$ cat config.mk
export PLATFORM = asap7
export DESIGN_NAME = ulpi_init_seq_flat
export DESIGN_NICKNAME = d
export VERILOG_FILES = /design/src/rtl/ulpi_init_seq_pkg.sv /design/src/rtl/ulpi_init_seq_if.sv /design/src/rtl/ulpi_init_rom.sv /design/src/rtl/ulpi_init_seq.sv /design/src/flat_wrapper.sv
export SDC_FILE = /design/constraint.sdc
export NUM_CORES = 1
export LEC_CHECK = 0
export BUFFER_PORTS_ARGS = -buffer_cell BUFx4_ASAP7_75t_R
export CORE_UTILIZATION = 59
export CORNER = TC
export CTS_BUF_LIST = BUFx4_ASAP7_75t_R BUFx8_ASAP7_75t_R
export DETAILED_ROUTE_END_ITERATION = 12
export PLACE_DENSITY = 0.93
export SYNTH_ARGS = -nofsm -noshare
export SYNTH_HDL_FRONTEND = slang
export SYNTH_SLANG_ARGS = --single-unit
$ cat constraint.sdc
# times in ps, capacitances in fF
create_clock -name clk -period 354 [get_ports clk]
set_input_delay 53.1 -clock clk [delete_from_list [all_inputs] [get_ports clk]]
set_output_delay 53.1 -clock clk [all_outputs]
set_load 10 [all_outputs]
$ cat src/rtl/ulpi_init_seq_pkg.sv
// Shared definitions for the USB3300 power-up sequencer: ULPI register map,
// Function Control bit-field helpers and the sequencer state encoding.
package ulpi_init_seq_pkg;

  localparam logic [5:0] REG_FUNC_CTRL = 6'h04;
  localparam logic [5:0] REG_IFC_CTRL  = 6'h07;
  localparam logic [5:0] REG_OTG_CTRL  = 6'h0A;

  localparam logic [1:0] XCVR_FS       = 2'b01;
  localparam logic [1:0] OPMODE_NONDRV = 2'b01;

  // Function Control layout: [6] SuspendM, [5] Reset, [4:3] OpMode, [2] TermSelect, [1:0] XcvrSelect
  function automatic logic [7:0] func_ctrl(input logic [1:0] xcvr, input logic term,
                                           input logic [1:0] opmode, input logic phy_rst,
                                           input logic suspendm);
    return {1'b0, suspendm, phy_rst, opmode, term, xcvr};
  endfunction

  typedef enum logic [2:0] {
    S_DELAY     = 3'd0,
    S_ISSUE     = 3'd1,
    S_WAIT_ACK  = 3'd2,
    S_WAIT_DONE = 3'd3,
    S_DONE      = 3'd4,
    S_ERROR     = 3'd5
  } state_t;

endpackage

$ cat src/rtl/ulpi_init_seq_if.sv
// Write handshake between the init sequencer and the ULPI register-write stage.
interface ulpi_init_seq_if;
  logic       wd;
  logic [5:0] addr;
  logic [7:0] data;
  logic       busy;

  modport master (output wd, output addr, output data, input busy);
  modport slave  (input wd, input addr, input data, output busy);
endinterface

$ cat src/rtl/ulpi_init_rom.sv
// Power-up register table: idx -> {addr, data}; unused slots read as zero.
import ulpi_init_seq_pkg::*;

module ulpi_init_rom (
  input  logic [3:0] idx,
  output logic [5:0] addr,
  output logic [7:0] data
);

  always_comb begin
    addr = '0;
    data = '0;
    case (idx)
      4'd0: begin
        addr = REG_OTG_CTRL;
        data = 8'h00;
      end
      4'd1: begin
        // Full-speed transceiver, non-driving, not suspended: pure sniff mode
        addr = REG_FUNC_CTRL;
        data = func_ctrl(XCVR_FS, 1'b0, OPMODE_NONDRV, 1'b0, 1'b1);
      end
      4'd2: begin
        addr = REG_IFC_CTRL;
        data = 8'h00;
      end
      default: begin
        addr = '0;
        data = '0;
      end
    endcase
  end

endmodule

$ cat src/rtl/ulpi_init_seq.sv
// USB3300 power-up sequencer: waits for PLL settle, then writes the init table.
// Optional write timeout with ERROR state when ULPI_INIT_TIMEOUT_EN is defined.
import ulpi_init_seq_pkg::*;

module ulpi_init_seq #(
  parameter int N_REGS      = 3,
  parameter int START_DELAY = 16,
  parameter int TIMEOUT     = 255
) (
  input  logic            clk,
  input  logic            rst,
  input  logic            start,
  input  logic            dir,
  ulpi_init_seq_if.master wr,
  output logic [3:0]      idx,
  output logic            done,
  output logic            error
);

  localparam logic [15:0] DLY_LAST = 16'(START_DELAY - 1);
  localparam logic [3:0]  IDX_LAST = 4'(N_REGS - 1);

  state_t      state_reg, state_next;
  logic [3:0]  idx_reg, idx_next;
  logic [15:0] dly_reg, dly_next;
  logic [5:0]  addr_reg;
  logic [7:0]  data_reg;
  logic [5:0]  rom_addr;
  logic [7:0]  rom_data;
  logic        wd;
  logic        timed_out;

  ulpi_init_rom u_rom (
    .idx  (idx_reg),
    .addr (rom_addr),
    .data (rom_data)
  );

`ifdef ULPI_INIT_TIMEOUT_EN
  logic [7:0] to_reg, to_next;

  always_comb begin
    to_next = to_reg;
    if (wd)
      to_next = 8'd0;
    else if (state_reg == S_WAIT_ACK || state_reg == S_WAIT_DONE)
      to_next = to_reg + 8'd1;
  end

  // Fires in the cycle the count would reach TIMEOUT, so ERROR lands at wd+TIMEOUT+1
  assign timed_out = (to_reg == 8'(TIMEOUT - 1));

  always_ff @(posedge clk or negedge rst) begin
    if (!rst)
      to_reg <= 8'd0;
    else
      to_reg <= to_next;
  end

  assign error = (state_reg == S_ERROR);
`else
  logic unused_timeout;
  assign unused_timeout = ^8'(TIMEOUT);
  assign timed_out      = 1'b0;
  assign error          = 1'b0;
`endif

  always_comb begin
    state_next = state_reg;
    idx_next   = idx_reg;
    dly_next   = dly_reg;
    wd         = 1'b0;
    case (state_reg)
      S_DELAY: begin
        if (dly_reg == DLY_LAST)
          state_next = S_ISSUE;
        else
          dly_next = dly_reg + 16'd1;
      end
      S_ISSUE: begin
        if (!dir && !wr.busy) begin
          wd         = 1'b1;
          state_next = S_WAIT_ACK;
        end
      end
      S_WAIT_ACK: begin
        if (wr.busy)
          state_next = S_WAIT_DONE;
        else if (timed_out)
          state_next = S_ERROR;
      end
      S_WAIT_DONE: begin
        if (!wr.busy) begin
          if (idx_reg == IDX_LAST) begin
            state_next = S_DONE;
          end else begin
            idx_next   = idx_reg + 4'd1;
            state_next = S_ISSUE;
          end
        end else if (timed_out) begin
          state_next = S_ERROR;
        end
      end
      S_DONE, S_ERROR: begin
        if (start) begin
          idx_next   = 4'd0;
          state_next = S_ISSUE;
        end
      end
      default: state_next = S_DELAY;
    endcase
  end

  always_ff @(posedge clk or negedge rst) begin
    if (!rst) begin
      state_reg <= S_DELAY;
      idx_reg   <= 4'd0;
      dly_reg   <= 16'd0;
      addr_reg  <= 6'd0;
      data_reg  <= 8'd0;
    end else begin
      state_reg <= state_next;
      idx_reg   <= idx_next;
      dly_reg   <= dly_next;
      if (wd) begin
        addr_reg <= rom_addr;
        data_reg <= rom_data;
      end
    end
  end

  // Table value is shown live while issuing, then latched until the next write
  assign wr.wd   = wd;
  assign wr.addr = (state_reg == S_ISSUE) ? rom_addr : addr_reg;
  assign wr.data = (state_reg == S_ISSUE) ? rom_data : data_reg;
  assign idx     = idx_reg;
  assign done    = (state_reg == S_DONE);

endmodule

$ cat src/flat_wrapper.sv
// flat-port wrapper written by rule: the top's interface ports become plain ports
module ulpi_init_seq_flat 
#(
  parameter int N_REGS      = 3,
  parameter int START_DELAY = 16,
  parameter int TIMEOUT     = 255
)
  (clk, rst, start, dir, idx, done, error, wr_wd, wr_addr, wr_data, wr_busy);
  ulpi_init_seq_if wr_i ();
  input  logic clk;
  input  logic rst;
  input  logic start;
  input  logic dir;
  output logic [3:0] idx;
  output logic done;
  output logic error;
  output wire logic [$bits(wr_i.wd)-1:0] wr_wd;
  output wire logic [$bits(wr_i.addr)-1:0] wr_addr;
  output wire logic [$bits(wr_i.data)-1:0] wr_data;
  input wire logic [$bits(wr_i.busy)-1:0] wr_busy;
  assign wr_wd = wr_i.wd;
  assign wr_addr = wr_i.addr;
  assign wr_data = wr_i.data;
  assign wr_i.busy = wr_busy;
  ulpi_init_seq #(.N_REGS(N_REGS), .START_DELAY(START_DELAY), .TIMEOUT(TIMEOUT)) u_core (.clk(clk), .rst(rst), .start(start), .dir(dir), .wr(wr_i), .idx(idx), .done(done), .error(error));
endmodule
==> results.json, run 1 <==
{
  "io_pins": 26,
  "ys_seq_area_share_pct": 45.9,
  "hold_path.class": "input port to asynchronous set/reset pin",
  "setup-tns-final_ps": 0,
  "setup_slack_ps": 8.27,
  "path_cells": "AND3x1 -> AND2x2 -> OR2x2 -> OA21x2 -> BUFx4",
  "portBuffers": 17,
  "clk_path_buf_depth": 2,
  "m2_length_um": 138,
  "area_delta_synth_final_pct": 18.1,
  "gr-usage-all-layers_pct": 7.33,
  "core-area_sq_um": 36.9,
  "syn_avg_cell_area_sq_um": 0.148,
  "num_antenna_cells": 0,
  "synth_top_area_cell": "DFFASRHQNx1",
  "die_width_um": 8.26,
  "initialDrtViolationCount": 9,
  "overflow": 0,
  "cts.clk_slew.worst_paths_ps": 27,
  "insertion_delay_ps": 54,
  "p_per_area_nw_per_um2": 19600,
  "yosysMostFrequentCell": "DFFASRHQNx1",
  "grt_pass1_vias": 1434,
  "r2r-end": "u_core.dly_reg[10]$_DFFE_PN0P_",
  "cp_slowest_cell": "DFFASRHQNx1",
  "dpl-instance-area_sq_um": 26.8,
  "worst_slew_pin_slew_ps": 72.4,
  "routed_via_density": 6.19,
  "critical_path_class": "register to primary output",
  "dp_hpwl_um": 297,
  "vias": 1517,
  "yosysWarningCount": 1,
  "ys.flop_type": "DFFASRHQNx1",
  "crit_path_end_kind": "primary output",
  "grt_setup_unrepaired": "false",
  "r2r_cells": 5,
  "p_leak_nw": 18.7,
  "r2r_slack_ps": 37,
  "drv_cap": 0,
  "start_kind": "register",
  "crit_required_ps": 301,
  "setup_viol": 0,
  "num_rows": 22,
  "finalHoldViolations": 0,
  "synth_top_area_share_pct": 45.9,
  "drtAntennaViolNets": 0,
  "status": "complete, no violations",
  "peakVddDrop_mv": 6.65,
  "async_flop_share_pct": 100,
  "crit_fanout": 6,
  "r2r_start": "u_core.dly_reg[1]$_DFFE_PN0P_",
  "grt_max_degree": 29,
  "cts_made_buffers": 3,
  "cts-root-buf": "BUFx4",
  "clock_skew_ps": 2.94,
  "max_stage_delay_ps": 74,
  "netlist_area_sq_um": 23.1,
  "crit_family": "simple AND/OR/NAND/NOR gates",
  "initial_core_util_pct": 62.7,
  "fin_crit_ps": 346,
  "cts_tree": "built",
  "cts_max_level": 1,
  "largest_register_ffs": 16,
  "clock.fmax_mhz": 2890,
  "yosys-top-cells-area": "DFFASRHQNx1 46%, XOR2x2 6.9%, OA21x2 5.7%, BUFx2 4.4%, OR3x1 3.8%",
  "wl_um": 381,
  "clock_sinks": 28,
  "drive_above_1_share_pct": 32.3,
  "firstDrtPassIters": 3,
  "relSlewSlack_pct": 77.4,
  "nNetsFinal": 208,
  "cp.arrival_ps": 293,
  "path_buf_inv": 1,
  "synthDistinctLibCells": 30,
  "synth_commonest_cells": "28 x DFFASRHQNx1, 14 x BUFx2, 13 x OA21x2, 11 x INVx1",
  "die_h_um": 8.26,
  "synthCells": 156,
  "route.m3.wl_um": 200,
  "grt_pass1_wl_um": 653,
  "wl_per_cell_um": 1.56,
  "drc_errors": 0,
  "slew_viol_final": 0,
  "period_share_pct": 97.7,
  "ctsHoldBuffers": 0,
  "postLayoutCellArea_sq_um": 27.3,
  "ys_seq_elements": 28,
  "dr_wl_m4_um": 32,
  "startpoint": "u_core.idx[0]$_DFFE_PN0P_",
  "dp_slack_ps": 30.3,
  "routabilityCongestion": 0.521,
  "dieArea_sq_um": 68.2
}
[cell type report]
| type | instances | area [sq um] |
|---|---|---|
| inverters | 13 | 0.598 |
| multi-input cells | 97 | 10.6 |
| flip-flops and latches | 28 | 10.6 |
| well taps | 44 | 1.28 |
| fillers | 181 | 9.58 |
| repair buffers | 24 | 2.35 |
| tie cells | 36 | 1.57 |
| clock buffers | 3 | 0.306 |
[metal layers]
metal / vias to the layer above / share of wire (%) / global-route usage, %
M1: 580 / - / -
M3: 77 / 52 / 15.7
M7: - / 0 / 0
M6: 0 / 0 / 0
M2: 847 / 36 / 16.3
M5: 0 / 2.4 / 1.80
M4: 13 / 8.4 / 1.72
[cell families after synthesis]
group           Yosys count  synth area share (%)
compound gates           28                  13.1
xor+xnor                 14                  9.77
buf+inv                  29                  8.01
flops                    28                  45.9
other cells               2                 0.378
simple gates             55                  22.9
[worst max path at each step]
stage	end	slack (ps)	cells past startpoint
final	wr_addr[2]	8	5
after CTS	wr_addr[2]	9	5
after global placement	wr_wd	39	5
after floorplan	wr_data[3]	27	4
after detailed placement	wr_wd	30	5
after global routing	wr_addr[2]	1	5
[cells in the final DEF, fill, tap and decap left out]
cell type,count
OR2x2,3
AOI211x1,1
BUFx4,20
INVx1,11
OR3x2,1
TIELOx1,8
AND4x1,7
NAND2x1,9
OA21x2,13
DFFASRHQNx1,28
NOR2x1,5
AO21x1,8
OR5x1,2
TIEHIx1,28
OR4x1,6
NAND3x1,1
XOR2x2,10
XNOR2x1,1
XNOR2x2,3
AOI21x1,1
OR3x1,9
AO31x2,1
OA211x2,2
BUFx3,7
NOR3x1,1
INVx2,2
AND3x1,5
AND2x2,3
AND5x1,3
OAI21x1,2
[report_power, final]
part / leakage [nW] / internal, mW / switching, mW / total (mW)
clock: 0.358 / 0.0156 / 0.0255 / 0.0411
sequential: 4.52 / 0.118 / 0.0289 / 0.147
combinational: 13.9 / 0.140 / 0.206 / 0.347
total: 18.7 / 0.274 / 0.261 / 0.535
[stage by stage]
step	hold WS (ps)	cells	power [mW]	utilization, %
global route	4.99	245	0.551	74.0
global placement	58.8	240	0.485	72.7
floorplan	31.9	190	0.431	-
detailed placement	58.9	240	0.492	72.7
finish	4.05	245	0.535	74.0
CTS	5.61	245	0.536	74.0
[repair_timing]
| item | CTS | global route |
|---|---|---|
| setup buffers | 2 | 0 |
| setup endpoints to repair | 8 | 0 |
| resized for setup | 1 | 0 |
No activity file was read; power rests on OpenSTA's default activity.
==> run 2, diff against run 1 <==
- CORE_UTILIZATION: 59 -> 51
- GPL_TIMING_DRIVEN: not set -> 0
- PLACE_DENSITY: 0.93 -> 0.84
==> run 2 against run 1 <==
  * Largest cell class unchanged
  * Clock skew is 0.44 ps higher
  * Critical path depth is 3 higher
  * Flip-flop and latch count stayed put
  * Via count is 2.2% higher
  * Cell count is 7.3% higher
  * Highest routed layer unchanged
  * Routed wire length is 1.3% lower
  * Final area is 5.8% higher
==> results.json, run 2 (synthesis gave the netlist of run 1 again) <==
{
  "drtAntennaViolNets": 0,
  "period_share_pct": 97.6,
  "dp.cells": 255,
  "clock_sinks": 28,
  "grt_max_degree": 29,
  "area_delta_synth_final_pct": 24.9,
  "gr-usage-all-layers_pct": 6.27,
  "fill_cells": 236,
  "crit_fanout": 8,
  "initial_core_util_pct": 53.3,
  "grt_pass1_wl_um": 625,
  "dp_hpwl_um": 274,
  "clk_path_buf_depth": 2,
  "wl_per_cell_um": 1.43,
  "insertion_delay_ps": 56,
  "critical_path_class": "register to primary output",
  "postLayoutCellArea_sq_um": 28.9,
  "dr_wl_m4_um": 24,
  "largest_register_ffs": 16,
  "r2r_slack_ps": 22,
  "r2r_start": "u_core.dly_reg[0]$_DFFE_PN0P_",
  "firstDrtPassIters": 2,
  "m2_length_um": 147,
  "cp.arrival_ps": 292,
  "setup_slack_ps": 8.44,
  "cts_made_buffers": 3,
  "whs_ps": 2.60,
  "cts_max_level": 1,
  "clock.fmax_mhz": 2890,
  "dpl-instance-area_sq_um": 27.7,
  "overflow": 0,
  "peakVddDrop_mv": 3.46,
  "nNetsFinal": 221,
  "wl_um": 376,
  "r2r_cells": 6,
  "p_leak_nw": 21.3,
  "r2r-end": "u_core.dly_reg[15]$_DFFE_PN0P_",
  "relSlewSlack_pct": 78.8,
  "route.m3.wl_um": 194,
  "setup_viol": 0,
  "die_width_um": 8.73,
  "startpoint": "u_core.state_reg[1]$_DFFE_PN0P_",
  "dieArea_sq_um": 76.3,
  "vias": 1551,
  "mostFrequentLayoutCells": "28 x DFFASRHQNx1, 28 x TIEHIx1, 15 x BUFx4",
  "cts.clk_slew.worst_paths_ps": 29,
  "fin_crit_ps": 346,
  "crit_path_end_kind": "primary output",
  "io_pins": 26,
  "routed_via_density": 5.90,
  "cts_tree": "built",
  "drv_cap": 0,
  "dp_slack_ps": 20.2,
  "start_kind": "register",
  "routabilityCongestion": 0.523,
  "cp-endpoint": "wr_wd",
  "grt_pass1_vias": 1389,
  "crit_required_ps": 301,
  "drc_errors": 0,
  "initialDrtViolationCount": 64,
  "hold_path.class": "input port to asynchronous set/reset pin",
  "core-area_sq_um": 43.4,
  "num_antenna_cells": 0,
  "num_rows": 24,
  "grt_setup_unrepaired": "false",
  "worst_slew_pin_slew_ps": 67.8,
  "cts-root-buf": "BUFx4",
  "instances_no_fill": 263,
  "die_h_um": 8.73,
  "portBuffers": 17,
  "status": "complete, no violations",
  "drive_above_1_share_pct": 36.7,
  "finalHoldViolations": 0,
  "p_per_area_nw_per_um2": 19600,
  "clock_skew_ps": 3.38,
  "setup-tns-final_ps": 0,
  "slew_viol_final": 0
}
## run 2: area by class of cell
class | count | area [sq um] | area share, %
Tie cell | 36 | 1.57 | 5.45
Inverter | 13 | 0.612 | 2.12
Tap cell | 48 | 1.40 | 4.85
Buffer | 16 | 1.47 | 5.10
Multi-Input combinational cell | 97 | 10.6 | 36.6
Clock buffer | 3 | 0.306 | 1.06
Timing Repair Buffer | 21 | 2.25 | 7.77
Clock inverter | 1 | 0.0729 | 0.252
Sequential cell | 28 | 10.6 | 36.7
## run 2: critical path, cell delays in order, from the launching register on
cell and delay (ps):
DFFASRHQNx1 63, BUFx6f 21, INVx3 10, OR3x1 33, BUFx6f 23, OR3x1 32
BUFx6f 21, INVx2 10, BUFx6f 23
## run 2: worst min-delay path by stage
| stage | slack (ps) | startpoint | endpoint | cells past startpoint |
|---|---|---|---|---|
| 6_report | 3 | rst | u_core.dly_reg[11]$_DFFE_PN0P_ | 1 |
| 5_1_grt | 2 | rst | u_core.dly_reg[7]$_DFFE_PN0P_ | 1 |
| 4_1_cts | 3 | rst | u_core.dly_reg[11]$_DFFE_PN0P_ | 1 |
| 3_5_place_dp | 59 | u_core.dly_reg[15]$_DFFE_PN0P_ | u_core.dly_reg[15]$_DFFE_PN0P_ | 1 |
| 3_3_place_gp | 59 | u_core.dly_reg[15]$_DFFE_PN0P_ | u_core.dly_reg[15]$_DFFE_PN0P_ | 1 |
| 2_1_floorplan | 32 | rst | u_core.addr_reg[0]$_DFFE_PN0P_ | 0 |
## run 2: through the flow
step	total power [mW]	util (%)
after floorplan	0.431	-
after global placement	0.495	63.9
after detailed placement	0.498	63.9
after CTS	0.553	65.6
after global routing	0.584	66.6
final	0.565	66.6
## run 2: metal layers
layer / global-route usage (%) / vias to the layer above / share of wire (%)
M1: - / 608 / -
M2: 14.5 / 840 / 39
M3: 12.6 / 88 / 52
M4: 1.29 / 15 / 6.4
M5: 2.02 / 0 / 2.4
M6: 0 / 0 / 0
M7: 0 / - / 0
## run 2: repair_timing
action | CTS | global route
hold buffers | 0 | 0
setup buffers | 1 | 3
endpoints found under the setup margin | 7 | 4
gates resized for setup | 8 | 6
pin swaps | 0 | 1
## run 2: report_power, final
group / switching [mW] / leakage, nW / internal (mW) / total (mW)
Clock: 0.0283 / 0.435 / 0.0167 / 0.0450
Combinational: 0.213 / 16.4 / 0.160 / 0.374
Sequential: 0.0279 / 4.52 / 0.118 / 0.146
